===== src/rtl/sitcp_pkg.sv =====
// rtl/sitcp_pkg.sv - shared widths, timebase moduli and counter sizing for the SiTCP front end
package sitcp_pkg;

  localparam int IP_W      = 32;
  localparam int PORT_W    = 16;
  localparam int US_PER_MS = 1000;
  localparam int MS_PER_S  = 1000;
  localparam int S_PER_MIN = 60;

  // Bits needed to count 0..n-1; never narrower than one bit.
  function automatic int cnt_w(input int n);
    return (n < 2) ? 1 : $clog2(n);
  endfunction

endpackage


===== src/rtl/sitcp_tick_div.sv =====
// rtl/sitcp_tick_div.sv - modulus-N enabled counter with combinational wrap and registered tick
module sitcp_tick_div
  import sitcp_pkg::*;
#(
  parameter int N = 4
) (
  input  logic clk,
  input  logic rst,
  input  logic en,
  output logic wrap,
  output logic tick
);

  localparam int W = cnt_w(N);
  localparam logic [W-1:0] LAST = W'(N - 1);

  logic [W-1:0] cnt;

  // wrap feeds the next stage's enable so the whole cascade registers its ticks on one edge
  assign wrap = en && (cnt == LAST);

  always_ff @(posedge clk) begin
    if (rst) begin
      cnt  <= '0;
      tick <= 1'b0;
    end else begin
      tick <= wrap;
      if (wrap) begin
        cnt <= '0;
      end else if (en) begin
        cnt <= cnt + W'(1);
      end
    end
  end

endmodule


===== src/rtl/sitcp_timebase_cfg.sv =====
// rtl/sitcp_timebase_cfg.sv - us/ms/s/min tick strobes plus IP/port selection and apply logic
// SITCP_CFG_SETTLE_EN: when defined, a candidate must stay stable for SETTLE_US ticks before it is applied.
module sitcp_timebase_cfg
  import sitcp_pkg::*;
#(
  parameter int CLK_FREQ_MHZ = 133,
  parameter int NUM_PORT     = 2,
  parameter int SETTLE_US    = 100
) (
  input  logic                       CLK,
  input  logic                       RST,
  input  logic                       FORCE_DEFAULTn,
  input  logic [IP_W-1:0]            EXT_IP_ADDR,
  input  logic [IP_W-1:0]            DEFAULT_IP_ADDR,
  input  logic [PORT_W*NUM_PORT-1:0] EXT_PORT,
  input  logic [PORT_W*NUM_PORT-1:0] DEFAULT_PORT,
  output logic [IP_W-1:0]            MY_IP_ADDR,
  output logic [PORT_W*NUM_PORT-1:0] MY_PORT,
  output logic                       CFG_VALID,
  output logic                       CFG_CHANGE,
  output logic                       TIM_1US,
  output logic                       TIM_1MS,
  output logic                       TIM_1S,
  output logic                       TIM_1M
);

  localparam int PW = PORT_W * NUM_PORT;

  logic us_wrap;
  logic ms_wrap;
  logic s_wrap;
  logic min_wrap;

  sitcp_tick_div #(.N(CLK_FREQ_MHZ)) u_us_div (
    .clk  (CLK),
    .rst  (RST),
    .en   (1'b1),
    .wrap (us_wrap),
    .tick (TIM_1US)
  );

  sitcp_tick_div #(.N(US_PER_MS)) u_ms_div (
    .clk  (CLK),
    .rst  (RST),
    .en   (us_wrap),
    .wrap (ms_wrap),
    .tick (TIM_1MS)
  );

  sitcp_tick_div #(.N(MS_PER_S)) u_s_div (
    .clk  (CLK),
    .rst  (RST),
    .en   (ms_wrap),
    .wrap (s_wrap),
    .tick (TIM_1S)
  );

  sitcp_tick_div #(.N(S_PER_MIN)) u_min_div (
    .clk  (CLK),
    .rst  (RST),
    .en   (s_wrap),
    .wrap (min_wrap),
    .tick (TIM_1M)
  );

  logic [IP_W-1:0] cand_ip;
  logic [PW-1:0]   cand_port;

  // A zero external field means "not set on the board", so it falls back per field.
  always_comb begin
    cand_ip   = (!FORCE_DEFAULTn || EXT_IP_ADDR == '0) ? DEFAULT_IP_ADDR : EXT_IP_ADDR;
    cand_port = '0;
    for (int k = 0; k < NUM_PORT; k++) begin
      cand_port[PORT_W*k +: PORT_W] =
        (!FORCE_DEFAULTn || EXT_PORT[PORT_W*k +: PORT_W] == '0) ?
        DEFAULT_PORT[PORT_W*k +: PORT_W] : EXT_PORT[PORT_W*k +: PORT_W];
    end
  end

  logic            apply;
  logic [IP_W-1:0] apply_ip;
  logic [PW-1:0]   apply_port;

`ifdef SITCP_CFG_SETTLE_EN
  localparam logic [15:0] SETTLE_CNT = 16'(SETTLE_US);

  logic [IP_W-1:0] pend_ip;
  logic [PW-1:0]   pend_port;
  logic [15:0]     scnt;

  always_ff @(posedge CLK) begin
    if (RST) begin
      pend_ip   <= '0;
      pend_port <= '0;
      scnt      <= '0;
    end else if ({cand_port, cand_ip} != {pend_port, pend_ip}) begin
      pend_ip   <= cand_ip;
      pend_port <= cand_port;
      scnt      <= '0;
    end else if (TIM_1US && scnt != 16'hFFFF) begin
      scnt <= scnt + 16'd1;
    end
  end

  assign apply      = (scnt == SETTLE_CNT) &&
                      (({pend_port, pend_ip} != {MY_PORT, MY_IP_ADDR}) || !CFG_VALID);
  assign apply_ip   = pend_ip;
  assign apply_port = pend_port;
`else
  assign apply      = ({cand_port, cand_ip} != {MY_PORT, MY_IP_ADDR}) || !CFG_VALID;
  assign apply_ip   = cand_ip;
  assign apply_port = cand_port;
`endif

  always_ff @(posedge CLK) begin
    if (RST) begin
      MY_IP_ADDR <= '0;
      MY_PORT    <= '0;
      CFG_VALID  <= 1'b0;
      CFG_CHANGE <= 1'b0;
    end else begin
      CFG_CHANGE <= apply;
      if (apply) begin
        MY_IP_ADDR <= apply_ip;
        MY_PORT    <= apply_port;
        CFG_VALID  <= 1'b1;
      end
    end
  end

endmodule


===== config.mk =====
export PLATFORM = ihp-sg13g2
export DESIGN_NAME = sitcp_timebase_cfg
export DESIGN_NICKNAME = d
export VERILOG_FILES = /design/src/rtl/sitcp_pkg.sv /design/src/rtl/sitcp_tick_div.sv /design/src/rtl/sitcp_timebase_cfg.sv
export SDC_FILE = /design/constraint.sdc
export NUM_CORES = 1
export LEC_CHECK = 0
export BUFFER_PORTS_ARGS = -buffer_cell sg13g2_buf_2
export CORE_MARGIN = 20
export CORE_UTILIZATION = 35
export CTS_CLUSTER_SIZE = 5
export DETAILED_ROUTE_END_ITERATION = 10
export SYNTH_ARGS = -nofsm -noshare
export SYNTH_HDL_FRONTEND = slang
export SYNTH_SLANG_ARGS = --single-unit

===== constraint.sdc =====
create_clock -name CLK -period 4.6 [get_ports CLK]
set_input_delay 0.92 -clock CLK [delete_from_list [all_inputs] [get_ports CLK]]
set_output_delay 0.92 -clock CLK [all_outputs]
set_load 0.1 [all_outputs]

==> Word level (Yosys, flattened, before mapping) <==
Index checks and enable logic that the tools add are counted.
Widths: inputs -> output; s select.
{ "op_classes": {"n_addsub": 4, "n_mul": 0, "div": 0, "magnitude_cmp": 0, "eq_ne": 5, "n_shift": 0, "n_mux": 3, "bitwise_logic": 0, "reduce_logical": 16} }
{ "op_table": {"columns": ["op", "n"], "rows": [
  ["$ne 64x64->1", 1],
  ["$logic_not 16->1", 2],
  ["$logic_not 32->1", 1],
  ["$mux 16", 2],
  ["$mux 32", 1],
  ["$add 10x1->10 const B", 2],
  ["$eq 10x10->1 const B", 2],
  ["$add 8x1->8 const B", 1],
  ["$eq 8x8->1 const B", 1],
  ["$reduce_or 2->1", 4],
  ["$add 6x1->6 const B", 1],
  ["$eq 6x6->1 const B", 1],
  ["$logic_or 1x1->1", 4],
  ["$logic_and 1x1->1", 3],
  ["$logic_not 1->1", 2]
]} }
{ "word_totals": {"ff_bits": 104, "latchBits": 0, "ram_bits": 0, "rom_bits": 0, "inputBits": 131, "output_inout_bits": 70, "elab_cells": 40, "memories": 0} }

==> Longest topological paths before layout <==
Gate-level depths: netlist of run 1.
{ "depth": {"word_depth": 5, "ltp_mapped": 11, "depth_no_buf": 9} }

==> By module <==
A second synthesis of run 1 with hierarchy kept.
{ "unflattened": {"hier_cells": 811, "hier_area_um2": 12462.2} }
{ "by_module_without_submodules": {"columns": ["mod", "instances", "cells_each", "area_per_inst_um2", "seq_area_each_um2"], "rows": [
  ["sitcp_timebase_cfg", 1, 598, 8764.5, 3233.3],
  ["sitcp_tick_div at u_ms_div ...", 2, 66, 1119.5, 538.9],
  ["sitcp_tick_div at u_us_div", 1, 45, 834.6, 440.9],
  ["sitcp_tick_div at u_min_div", 1, 36, 624.2, 342.9]
]} }

==> Least setup slack after synthesis of run 1 <==
OpenSTA, ideal clock, no wires.
{ "synth_path": {"kind": "input -> register", "start": "input EXT_PORT[22]", "end": "register CFG_CHANGE", "setup_time_ns": 0.126, "arrival_ns": 2.289, "required_ns": 4.474, "path_slack_ns": 2.185, "cell_stages": 10, "path_buffers": 1, "path_cell_list": "nor4_1 > nand4_1 > nand2_2 > buf_8 > mux2_1 > or4_1 > or4_1 > nor4_2 > and4_1 > a21oi_1"} }
{ "synth_between": {"elab_chain_cells": 5} }
{ "synth_lines": {"columns": ["item", "line_no", "text"], "rows": [
  ["start, declared", "sitcp_timebase_cfg.sv:15", "input logic [PORT_W*NUM_PORT-1:0] EXT_PORT,"],
  ["$logic_not 16->1", "sitcp_timebase_cfg.sv:75", "(!FORCE_DEFAULTn || EXT_PORT[PORT_W*k +: PORT_W] == '0) ?"],
  ["$logic_or 1x1->1", "sitcp_timebase_cfg.sv:75", null],
  ["$mux 16 (*)", "sitcp_timebase_cfg.sv:75", null],
  ["$ne 64x64->1 (*)", "sitcp_timebase_cfg.sv:110", "assign apply = ({cand_port, cand_ip} != {MY_PORT, MY_IP_ADDR}) || !CFG_VALID;"],
  ["$logic_or 1x1->1 (*)", "sitcp_timebase_cfg.sv:110", null],
  ["end signal, assigned", "sitcp_timebase_cfg.sv:122", "CFG_CHANGE <= apply;"],
  ["end, declared", "sitcp_timebase_cfg.sv:20", "output logic CFG_CHANGE,"]
]} }
Every way passes the cells marked *; elsewhere a longest branch is shown, timed or not.
A chain may end at the register's enable or synchronous reset.

==> Worst setup path after layout of run 1 <==
{ "layout_path": {"start": "input EXT_IP_ADDR[9]", "end": "register CFG_CHANGE"} }
{ "layout_between": {"elab_chain_cells": 5} }
{ "layout_lines": {"columns": ["item", "line_no", "text"], "rows": [
  ["start, declared", "sitcp_timebase_cfg.sv:13", "input logic [IP_W-1:0] EXT_IP_ADDR,"],
  ["$logic_not 32->1", "sitcp_timebase_cfg.sv:71", "cand_ip = (!FORCE_DEFAULTn || EXT_IP_ADDR == '0) ? DEFAULT_IP_ADDR : EXT_IP_ADDR;"],
  ["$logic_or 1x1->1", "sitcp_timebase_cfg.sv:71", null],
  ["$mux 32 (*)", "sitcp_timebase_cfg.sv:71", null],
  ["$ne 64x64->1 (*)", "sitcp_timebase_cfg.sv:110", null],
  ["$logic_or 1x1->1 (*)", "sitcp_timebase_cfg.sv:110", null]
]} }
Marked as above.

==> flow_metrics.env, run 1 <==
export IMPL_status="finished with violations"
export IMPL_violations="fanout limit"
export IMPL_synth_largest_area_cell="dfrbpq_1"
export IMPL_p_switching_w=0.000543
export IMPL_path_class="input port to flop"
export IMPL_clk_path_buf_depth=2
export IMPL_vias=5721
export IMPL_avgSynthCellArea_um2=16.0
export IMPL_synth_top_cell_area_share_pct=47.0
export IMPL_clkPwrFrac_pct=33.0
export IMPL_slew_viol_final=0
export IMPL_grt_pass1_vias=5922
export IMPL_die_h_um=216
export IMPL_firstDrtPassIters=4
export IMPL_gp_congestion=0.499
export IMPL_die_x_um=216
export IMPL_maxCapViolations=0
export IMPL_portBuffers=200
export IMPL_start_util_pct=36.2
export IMPL_combinationalPowerShare_pct=14.4
export IMPL_skew_ns=0.00416
export IMPL_fanout_violations=1
export IMPL_dp_cells=981
export IMPL_ff2ff_setup_slack_ns=2.60
export IMPL_hold_class="flop to flop"
export IMPL_rsz0062_at_grt="false"
export IMPL_nets=1131
export IMPL_p_int_w=0.00190
export IMPL_critPathCaptureType="flop"
export IMPL_ant_nets=0
export IMPL_fmax_mhz=353
export IMPL_r2r_start="u_us_div.cnt[2]"
export IMPL_r2r_end="u_min_div.cnt[5]"
export IMPL_fin_tns_setup_ns=0
export IMPL_antenna_found_initial=0
export IMPL_hold_viol_final=0
export IMPL_tightest_slew_ns=0.378
export IMPL_worst_ir_drop_vdd_uv=4390
export IMPL_finalCritPeriodShare_pct=61.6
export IMPL_final_common_cell="buf_2"
export IMPL_reg2regPathDepth=9
export IMPL_gr_total_overflow=0
export IMPL_cts_buffers=17
export IMPL_tap_cells=0
export IMPL_period_needed_ns=2.83
export IMPL_core_region_area_mm2=0.0299
export IMPL_first_iter_violations=337
export IMPL_hold_path_depth=2
export IMPL_power_density_mw_per_mm2=173
export IMPL_synth_distinct_cells=35
export IMPL_worstSetupStartpointType="input port"
export IMPL_drc=0
export IMPL_power_w=0.00244
export IMPL_cts_tree="built"
export IMPL_syn_inst=678
export IMPL_hold_buffers=0
export IMPL_slew_headroom_pct=84.9
export IMPL_cp_max_fo=8
export IMPL_syn_cell_area_mm2=0.0108
export IMPL_min_to="u_min_div.tick"
export IMPL_die_area_mm2=0.0466
export IMPL_cts_max_level=4
export IMPL_detail_route_wirelength_um=29300
export IMPL_seq_area_frac_synth_pct=47.0
export IMPL_p_seq_share_pct=52.6
export IMPL_grt_start_max_net_pins=17
export IMPL_whs_ns=0.305
export IMPL_n_antenna_cell=0
export IMPL_cts_setup_buffers=0
export IMPL_finalCoreUtilization_pct=47.1
export IMPL_wl_per_cell_um=29.1
export IMPL_yosysWarnings=1
export IMPL_dp_hpwl_um=25000
export IMPL_fin_cells=1006
export IMPL_cts_resized=0
export IMPL_setup_violations=0
export IMPL_clk_pin_slew_ns=0.03
export IMPL_grt_pass1_wl_um=41900
export IMPL_worstPathRequired_ns=4.77
export IMPL_fp_row_count=45
export IMPL_switching_share_pct=22.3
export IMPL_via_per_inst=5.69
export IMPL_leakagePower_nw=1050
export IMPL_clock_latency_ns=0.30
export IMPL_track_usage_pct=8.22
export IMPL_cp_arrival_ns=3.01
export IMPL_ys_seq_elements=104
export IMPL_syn_to_final_growth_pct=30.0
export IMPL_worstHoldStart="u_min_div.cnt[5]"
export IMPL_boundaryPins=201
export IMPL_drive_gt1_share_pct=22.7
export IMPL_synth_area_leaders="dfrbpq_1 47%, nor2_1 5.2%, a22oi_1 4.5%"
export IMPL_cts_root_buffer="buf_8"
export IMPL_cts_num_sinks=104
export IMPL_final_cell_mix="200 x buf_2, 104 x dfrbpq_1, 104 x tiehi"
## Yosys cell counts
cell type and number:
buf_8 5, nand2_1 48, a22oi_1 45, tiehi 1
nor2b_1 5, nor4_1 16, o21ai_1 26, nor4_2 5
nand3_1 26, a21o_1 2, nor2_1 78, or4_1 4
a21oi_1 35, buf_1 19, buf_4 2, nand3b_1 2
xnor2_1 32, and2_1 29, nand2_2 2, nand4_1 23
inv_1 56, and2_2 1, a221oi_1 13, mux2_1 22
nand2b_1 16, nor3_1 10, or2_1 4, buf_2 5
and3_1 2, dfrbpq_1 104, nor2_2 2, nor2b_2 1
and4_1 8, xor2_1 27, or3_1 2
## state kept, by name, summed over array words and instances (netlist names)
signal / count
u_s_div.tick: 1
MY_IP_ADDR: 32
u_s_div.cnt: 10
CFG_VALID: 1
u_ms_div.cnt: 10
u_us_div.cnt: 8
u_us_div.tick: 1
u_min_div.tick: 1
u_ms_div.tick: 1
CFG_CHANGE: 1
u_min_div.cnt: 6
MY_PORT: 32
## final cells by class
type                            instances  area, µm²
Multi-Input combinational cell        486       5090
Clock buffer                           17        749
Timing Repair Buffer                  231       2040
Fill cell                            1847      15800
Inverter                               56        305
Clock inverter                          8       43.5
Tie cell                              104        755
Sequential cell                       104       5090
## critical path: stages
cell     delay, ns
buf_2         0.08
nor4_1        0.19
nand4_1       0.18
o21ai_1       0.37
buf_1         0.23
buf_1         0.19
mux2_1        0.20
nor4_1        0.15
nand4_1       0.15
nor4_2        0.12
and4_1        0.16
a21oi_1       0.06
## logic make-up after synthesis
group                     Yosys count  share of synthesized area (%)
AOI/OAI and AO/OA                 121                           11.6
xor gates and xnor gates           59                           7.91
buffers and inverters              87                           5.86
DFF                               104                           47.0
muxes                              22                           3.69
other                               1                         0.0670
and+or+nand+nor                   284                           23.8
## metal layers
metal | GRT usage, % | vias up | wire [µm]
Metal1 | - | 2980 | -
Metal5 | 0 | - | 14
Metal3 | 12.9 | 147 | 12800
Metal2 | 20.5 | 2589 | 15300
Metal4 | 0.315 | 5 | 1260
## worst max path at each step
stage / start / to / slack (ns)
finish: EXT_IP_ADDR[9] / CFG_CHANGE / 1.77
global route: EXT_IP_ADDR[9] / CFG_CHANGE / 1.61
CTS: EXT_IP_ADDR[9] / CFG_CHANGE / 1.82
detailed placement: EXT_IP_ADDR[9] / CFG_CHANGE / 1.51
global placement: EXT_PORT[23] / CFG_CHANGE / 1.53
floorplan: EXT_PORT[22] / CFG_CHANGE / 2.19
## stage by stage
step                      setup slack (ns)  instance area [µm²]
after floorplan                       2.19                11600
after global placement                1.53                13300
after detailed placement              1.51                13300
after CTS                             1.82                14100
after global routing                  1.61                14100
final                                 1.77                14100
## power groups by stage
stage / Combinational, W / Clock (W) / Sequential, W
floorplan: 0.000115 / 0 / 0.00141
global placement: 0.000351 / 0 / 0.00129
detailed placement: 0.000351 / 0 / 0.00129
CTS: 0.000352 / 0.000818 / 0.00128
global route: 0.000377 / 0.000848 / 0.00129
finish: 0.000351 / 0.000804 / 0.00128
Note: power is estimated with default switching activity, not from simulation.
==> run 2: changes to the inputs <==
Settings changed: ABC_AREA from default to 1.
Clock period 4.6 ns to 2.9 ns, I/O delays scaled along.
==> run 2 against run 1 <==
The run still ends with fanout limit unresolved. Total power rose by 60%. Via count rose by 11%. Sequential cell count unchanged. Die area is 6.6% higher. Global-route usage decreased by 0.42 points. Non-clock buffer count is 5 higher. Register-to-register slack worse by 1.3 ns. Worst hold slack got worse by 0.00053 ns.
==> flow_metrics.env, run 2 <==
export IMPL_status="finished with violations"
export IMPL_violations="fanout limit"
export IMPL_seq_area_frac_synth_pct=43.5
export IMPL_first_iter_violations=259
export IMPL_die_area_mm2=0.0497
export IMPL_syn_inst=894
export IMPL_tap_cells=0
export IMPL_final_cell_mix="237 x nand2_1, 201 x buf_2, 175 x nor2_1"
export IMPL_rsz0062_at_grt="false"
export IMPL_cts_tree="built"
export IMPL_drive_gt1_share_pct=19.9
export IMPL_synth_area_leaders="dfrbpq_1 44%, nand2_1 15%, nor2_1 11%"
export IMPL_cts_max_level=4
export IMPL_syn_to_final_growth_pct=28.6
export IMPL_path_class="input port to flop"
export IMPL_fin_tns_setup_ns=0
export IMPL_fmax_mhz=461
export IMPL_avgSynthCellArea_um2=13.1
export IMPL_cp_arrival_ns=2.36
export IMPL_cp_max_fo=8
export IMPL_grt_pass1_vias=6504
export IMPL_cts_setup_buffers=0
export IMPL_fp_row_count=47
export IMPL_yosys_cell_count_top_type="nand2_1"
export IMPL_via_per_inst=5.16
export IMPL_cts_resized=0
export IMPL_power_density_mw_per_mm2=259
export IMPL_start_util_pct=36.1
export IMPL_dp_hpwl_um=25300
export IMPL_grt_pass1_wl_um=43400
export IMPL_die_h_um=223
export IMPL_n_antenna_cell=0
export IMPL_vias=6367
export IMPL_die_x_um=223
export IMPL_clk_pin_slew_ns=0.03
export IMPL_boundaryPins=201
export IMPL_hold_buffers=0
export IMPL_gp_congestion=0.468
export IMPL_leakagePower_nw=1140
export IMPL_hold_class="flop to flop"
export IMPL_final_common_cell="nand2_1"
export IMPL_synth_distinct_cells=29
export IMPL_track_usage_pct=7.80
export IMPL_cts_num_sinks=104
export IMPL_ys_seq_elements=104
export IMPL_synth_top_cell_area_share_pct=43.5
export IMPL_gr_total_overflow=0
export IMPL_nets=1359
export IMPL_worstSetupStartpointType="input port"
export IMPL_yosysWarnings=1
export IMPL_tightest_slew_ns=0.290
export IMPL_dp_slack_ns=0.415
export IMPL_yosys_most_used_dff="dfrbpq_1"
export IMPL_cts_root_buffer="buf_8"
export IMPL_portBuffers=200
export IMPL_hold_viol_final=0
export IMPL_cts_buffers=17
export IMPL_maxCapViolations=0
export IMPL_worst_ir_drop_vdd_uv=6590
export IMPL_clk_path_buf_depth=2
export IMPL_finalCritPeriodShare_pct=74.8
export IMPL_firstDrtPassIters=4
export IMPL_core_region_area_mm2=0.0324
export IMPL_yosys_top_cells_count="237 x nand2_1, 175 x nor2_1, 104 x dfrbpq_1"
export IMPL_synth_largest_area_cell="dfrbpq_1"
export IMPL_detail_route_wirelength_um=29500
export IMPL_reg_largest_list="MY_IP_ADDR: 32 flops, MY_PORT: 32 flops"
export IMPL_antenna_found_initial=0
export IMPL_slew_headroom_pct=88.4
export IMPL_skew_ns=0.00385
export IMPL_worst_slack_ns=0.731
export IMPL_drc=0
export IMPL_wl_per_cell_um=23.9
export IMPL_whs_ns=0.304
export IMPL_syn_cell_area_mm2=0.0117
export IMPL_setup_violations=0
export IMPL_grt_start_max_net_pins=17
export IMPL_ant_nets=0
export IMPL_worstPathRequired_ns=3.09
export IMPL_critPathCaptureType="flop"
export IMPL_slew_viol_final=0
export IMPL_clock_latency_ns=0.30
export IMPL_period_needed_ns=2.17
export IMPL_fanout_violations=1
run 2: cell count changes after synthesis, moves of 26 or more:
cell and change:
nand2b_1 +32, a22oi_1 -45, xor2_1 -26, nand2_1 +189, nand3b_1 +38, nor2_1 +97
run 2: layout make-up:
class / instances / area [µm²]
clock inverters: 8 / 43.5
multi-input cells: 700 / 5980
repair buffers: 236 / 2080
flip-flops and latches: 104 / 5090
tie cells: 104 / 755
fillers: 2091 / 17300
inverters: 65 / 359
clock buffers: 17 / 749
run 2: report_power, final:
part / internal, W / total (W) / switching (W)
logic: 0.000179 / 0.000593 / 0.000413
clock network: 0.000835 / 0.00127 / 0.000434
registers: 0.00200 / 0.00203 / 0.0000279
run 2: cell families after synthesis:
logic type,after synthesis,synth area share (%)
xor gates and xnor gates,24,2.97
other,1,0.0620
buffers and inverters,89,5.38
AOI/OAI and AO/OA,43,3.33
and+or+nand+nor,633,44.7
DFF,104,43.5
run 2: metrics by stage:
stage               power [W]  instance area (µm²)  std cells  utilization (%)
finish                0.00389                15100       1234             46.5
CTS                   0.00392                15100       1234             46.5
detailed placement    0.00264                14300       1209             44.0
global route          0.00403                15100       1234             46.5
global placement      0.00264                14300       1209             44.0
floorplan             0.00246                12500        997                -
run 2: final timing paths:
check,from,to,slack [ns],depth (start not counted)
setup reg to reg,u_us_div.cnt[0],u_min_div.cnt[2],1.28,15
setup / recovery,EXT_IP_ADDR[4],CFG_CHANGE,0.73,19
hold reg to reg,u_s_div.cnt[4],u_s_div.cnt[4],0.30,2
hold / removal,u_s_div.cnt[4],u_s_div.cnt[4],0.30,2
run 2: metal layers:
layer | vias to the layer above | share of wire (%) | routed length (µm) | GRT usage, %
Metal2 | 2803 | 54 | 16100 | 19.4
Metal1 | 3480 | - | - | -
Metal4 | 0 | 1.9 | 549 | 0.0981
Metal3 | 84 | 44 | 12900 | 12.4
Metal5 | - | 0 | 0 | 0
run 2: worst max-delay path, stage by stage:
cell     delay [ns]
buf_2          0.06
nor2_1         0.14
nand2_1        0.08
nor2_1         0.09
nand2_1        0.08
nor2_2         0.13
nor2_2         0.10
buf_1          0.15
buf_2          0.14
buf_1          0.12
a21oi_1        0.12
nand2_1        0.06
nand2_1        0.06
nand2_1        0.05
nor2_1         0.11
nor2b_1        0.13
nand2_1        0.07
nor2_1         0.06
nor2b_1        0.03
==> run 3: changes to the inputs <==
Settings changed: ABC_AREA 1 to 0.
Clock period 2.9 ns to 2.2 ns, I/O delays scaled along.
==> run 3 against run 2 <==
The run still ends with fanout limit unresolved. Cell count is 13% lower. Routed wire length is 1.8% higher. Sequential cell count stayed put. Die area is 6.2% lower. Non-clock buffer count is 60 higher. Sequential power is 32% higher. Utilization is 2.3 points higher. Total power is 32% higher. Sequential share of layout area is 1.1 points higher.
==> flow_metrics.env, run 3 (synthesized netlist as in run 1, its figures left out) <==
export IMPL_fanout_violations=1
export IMPL_boundaryPins=201
export IMPL_cts_root_buffer="buf_8"
export IMPL_first_iter_violations=449
export IMPL_hold_viol_final=0
export IMPL_gp_congestion=0.494
export IMPL_start_util_pct=36.2
export IMPL_path_class="input port to flop"
export IMPL_antenna_found_initial=0
export IMPL_dp_hpwl_um=25700
export IMPL_vias=5918
export IMPL_worstHoldStart="RST"
export IMPL_portBuffers=200
export IMPL_core_region_area_mm2=0.0299
export IMPL_die_area_mm2=0.0466
export IMPL_cp_arrival_ns=2.13
export IMPL_leakagePower_nw=1020
export IMPL_detail_route_wirelength_um=30000
export IMPL_tightest_slew_ns=0.357
export IMPL_whs_ns=0.267
export IMPL_fp_row_count=45
export IMPL_wl_metal4_um=1170
export IMPL_drc=0
export IMPL_drive_gt1_share_pct=22.2
export IMPL_ff2ff_setup_slack_ns=0.55
export IMPL_metal2_length_um=16000
export IMPL_finalCritPeriodShare_pct=88.7
export IMPL_ant_nets=0
export IMPL_cts_max_level=4
export IMPL_grt_pass1_wl_um=43500
export IMPL_worstSetupStartpointType="input port"
export IMPL_rsz0062_at_grt="false"
export IMPL_gr_total_overflow=0
export IMPL_final_cell_mix="210 x buf_2, 104 x dfrbpq_1, 104 x tiehi"
export IMPL_power_density_mw_per_mm2=352
export IMPL_design_area_mm2=0.0146
export IMPL_reg2regPathDepth=9
export IMPL_cts_num_sinks=104
export IMPL_r2r_end="u_min_div.cnt[5]"
export IMPL_n_antenna_cell=0
export IMPL_clock_latency_ns=0.30
export IMPL_clk_pin_slew_ns=0.03
export IMPL_nets=1196
export IMPL_die_x_um=216
export IMPL_period_needed_ns=1.95
export IMPL_violations="fanout limit"
export IMPL_cts_tree="built"
export IMPL_fin_cells=1071
export IMPL_track_usage_pct=8.49
export IMPL_slew_headroom_pct=85.8
export IMPL_cts_buffers=17
export IMPL_r2r_start="u_us_div.cnt[2]"
export IMPL_worst_ir_drop_vdd_uv=5340
export IMPL_critPathCaptureType="flop"
export IMPL_grt_start_max_net_pins=17
export IMPL_clk_path_buf_depth=2
export IMPL_dpl_cell_area_mm2=0.0138
export IMPL_cp_max_fo=8
export IMPL_cts_resized=0
export IMPL_route_metal3_wl_um=12800
export IMPL_hold_buffers=0
export IMPL_skew_ns=0.00817
export IMPL_setup_violations=0
export IMPL_syn_to_final_growth_pct=34.5
export IMPL_slew_viol_final=0
export IMPL_via_per_inst=5.53
export IMPL_wl_per_cell_um=28.0
export IMPL_tap_cells=0
export IMPL_fmax_mhz=512
export IMPL_maxCapViolations=0
export IMPL_cts_setup_buffers=0
export IMPL_die_h_um=216
export IMPL_dp_cells=1046
export IMPL_fillers=1828
export IMPL_worstPathRequired_ns=2.38
export IMPL_cp_startpoint="EXT_IP_ADDR[10]"
export IMPL_reg_largest_list="MY_IP_ADDR: 32 flops, MY_PORT: 32 flops"
export IMPL_hold_class="input port to flop"
export IMPL_final_common_cell="buf_2"
export IMPL_status="finished with violations"
export IMPL_critPathCapture="CFG_CHANGE"
export IMPL_grt_pass1_vias=6114
export IMPL_firstDrtPassIters=4
==> run 3: where the power goes <==
part	switching, W	total (W)	internal [W]
clock network	0.000574	0.00168	0.00110
registers	0.0000441	0.00268	0.00264
logic	0.000520	0.000762	0.000242
==> run 3: cell type report <==
type	count	area [µm²]	area share (%)
Clock buffer	17	749	5.14
Clock inverter	8	43.5	0.299
Multi-Input combinational cell	486	5090	35.0
Inverter	56	305	2.09
Tie cell	104	755	5.18
Sequential cell	104	5090	35.0
Timing Repair Buffer	296	2530	17.4
==> run 3: critical path, cell delays in order <==
cell	delay, ns
buf_2	0.08
nor4_1	0.19
nand4_1	0.18
o21ai_1	0.20
buf_2	0.18
buf_1	0.17
mux2_1	0.20
xnor2_1	0.08
and4_1	0.19
and4_1	0.16
a21oi_1	0.06
==> run 3: how the worst min path moves through the flow <==
stage	endpoint	slack (ns)	depth (start not counted)
floorplan	u_min_div.tick	0.27	2
CTS	u_ms_div.cnt[4]	0.26	2
global route	u_ms_div.cnt[4]	0.25	2
finish	u_ms_div.cnt[4]	0.27	2
global placement	u_min_div.tick	0.30	2
detailed placement	u_min_div.tick	0.30	2
==> run 3: metrics by stage <==
step	worst slack [ns]	setup TNS (ns)	total power, W	utilization (%)
floorplan	0.265	0	0.00318	-
global placement	-0.0741	-0.0741	0.00346	46.1
detailed placement	-0.120	-0.120	0.00347	46.1
CTS	0.201	0	0.00515	48.8
global route	0.0616	0	0.00529	48.8
finish	0.248	0	0.00512	48.8
==> run 3: metal layers <==
layer	up-vias	GRT usage, %	part of all wire, %
Metal1	3111	-	-
Metal2	2668	21.7	53
Metal3	139	12.9	43
Metal4	0	0.344	3.9
Metal5	-	0	0
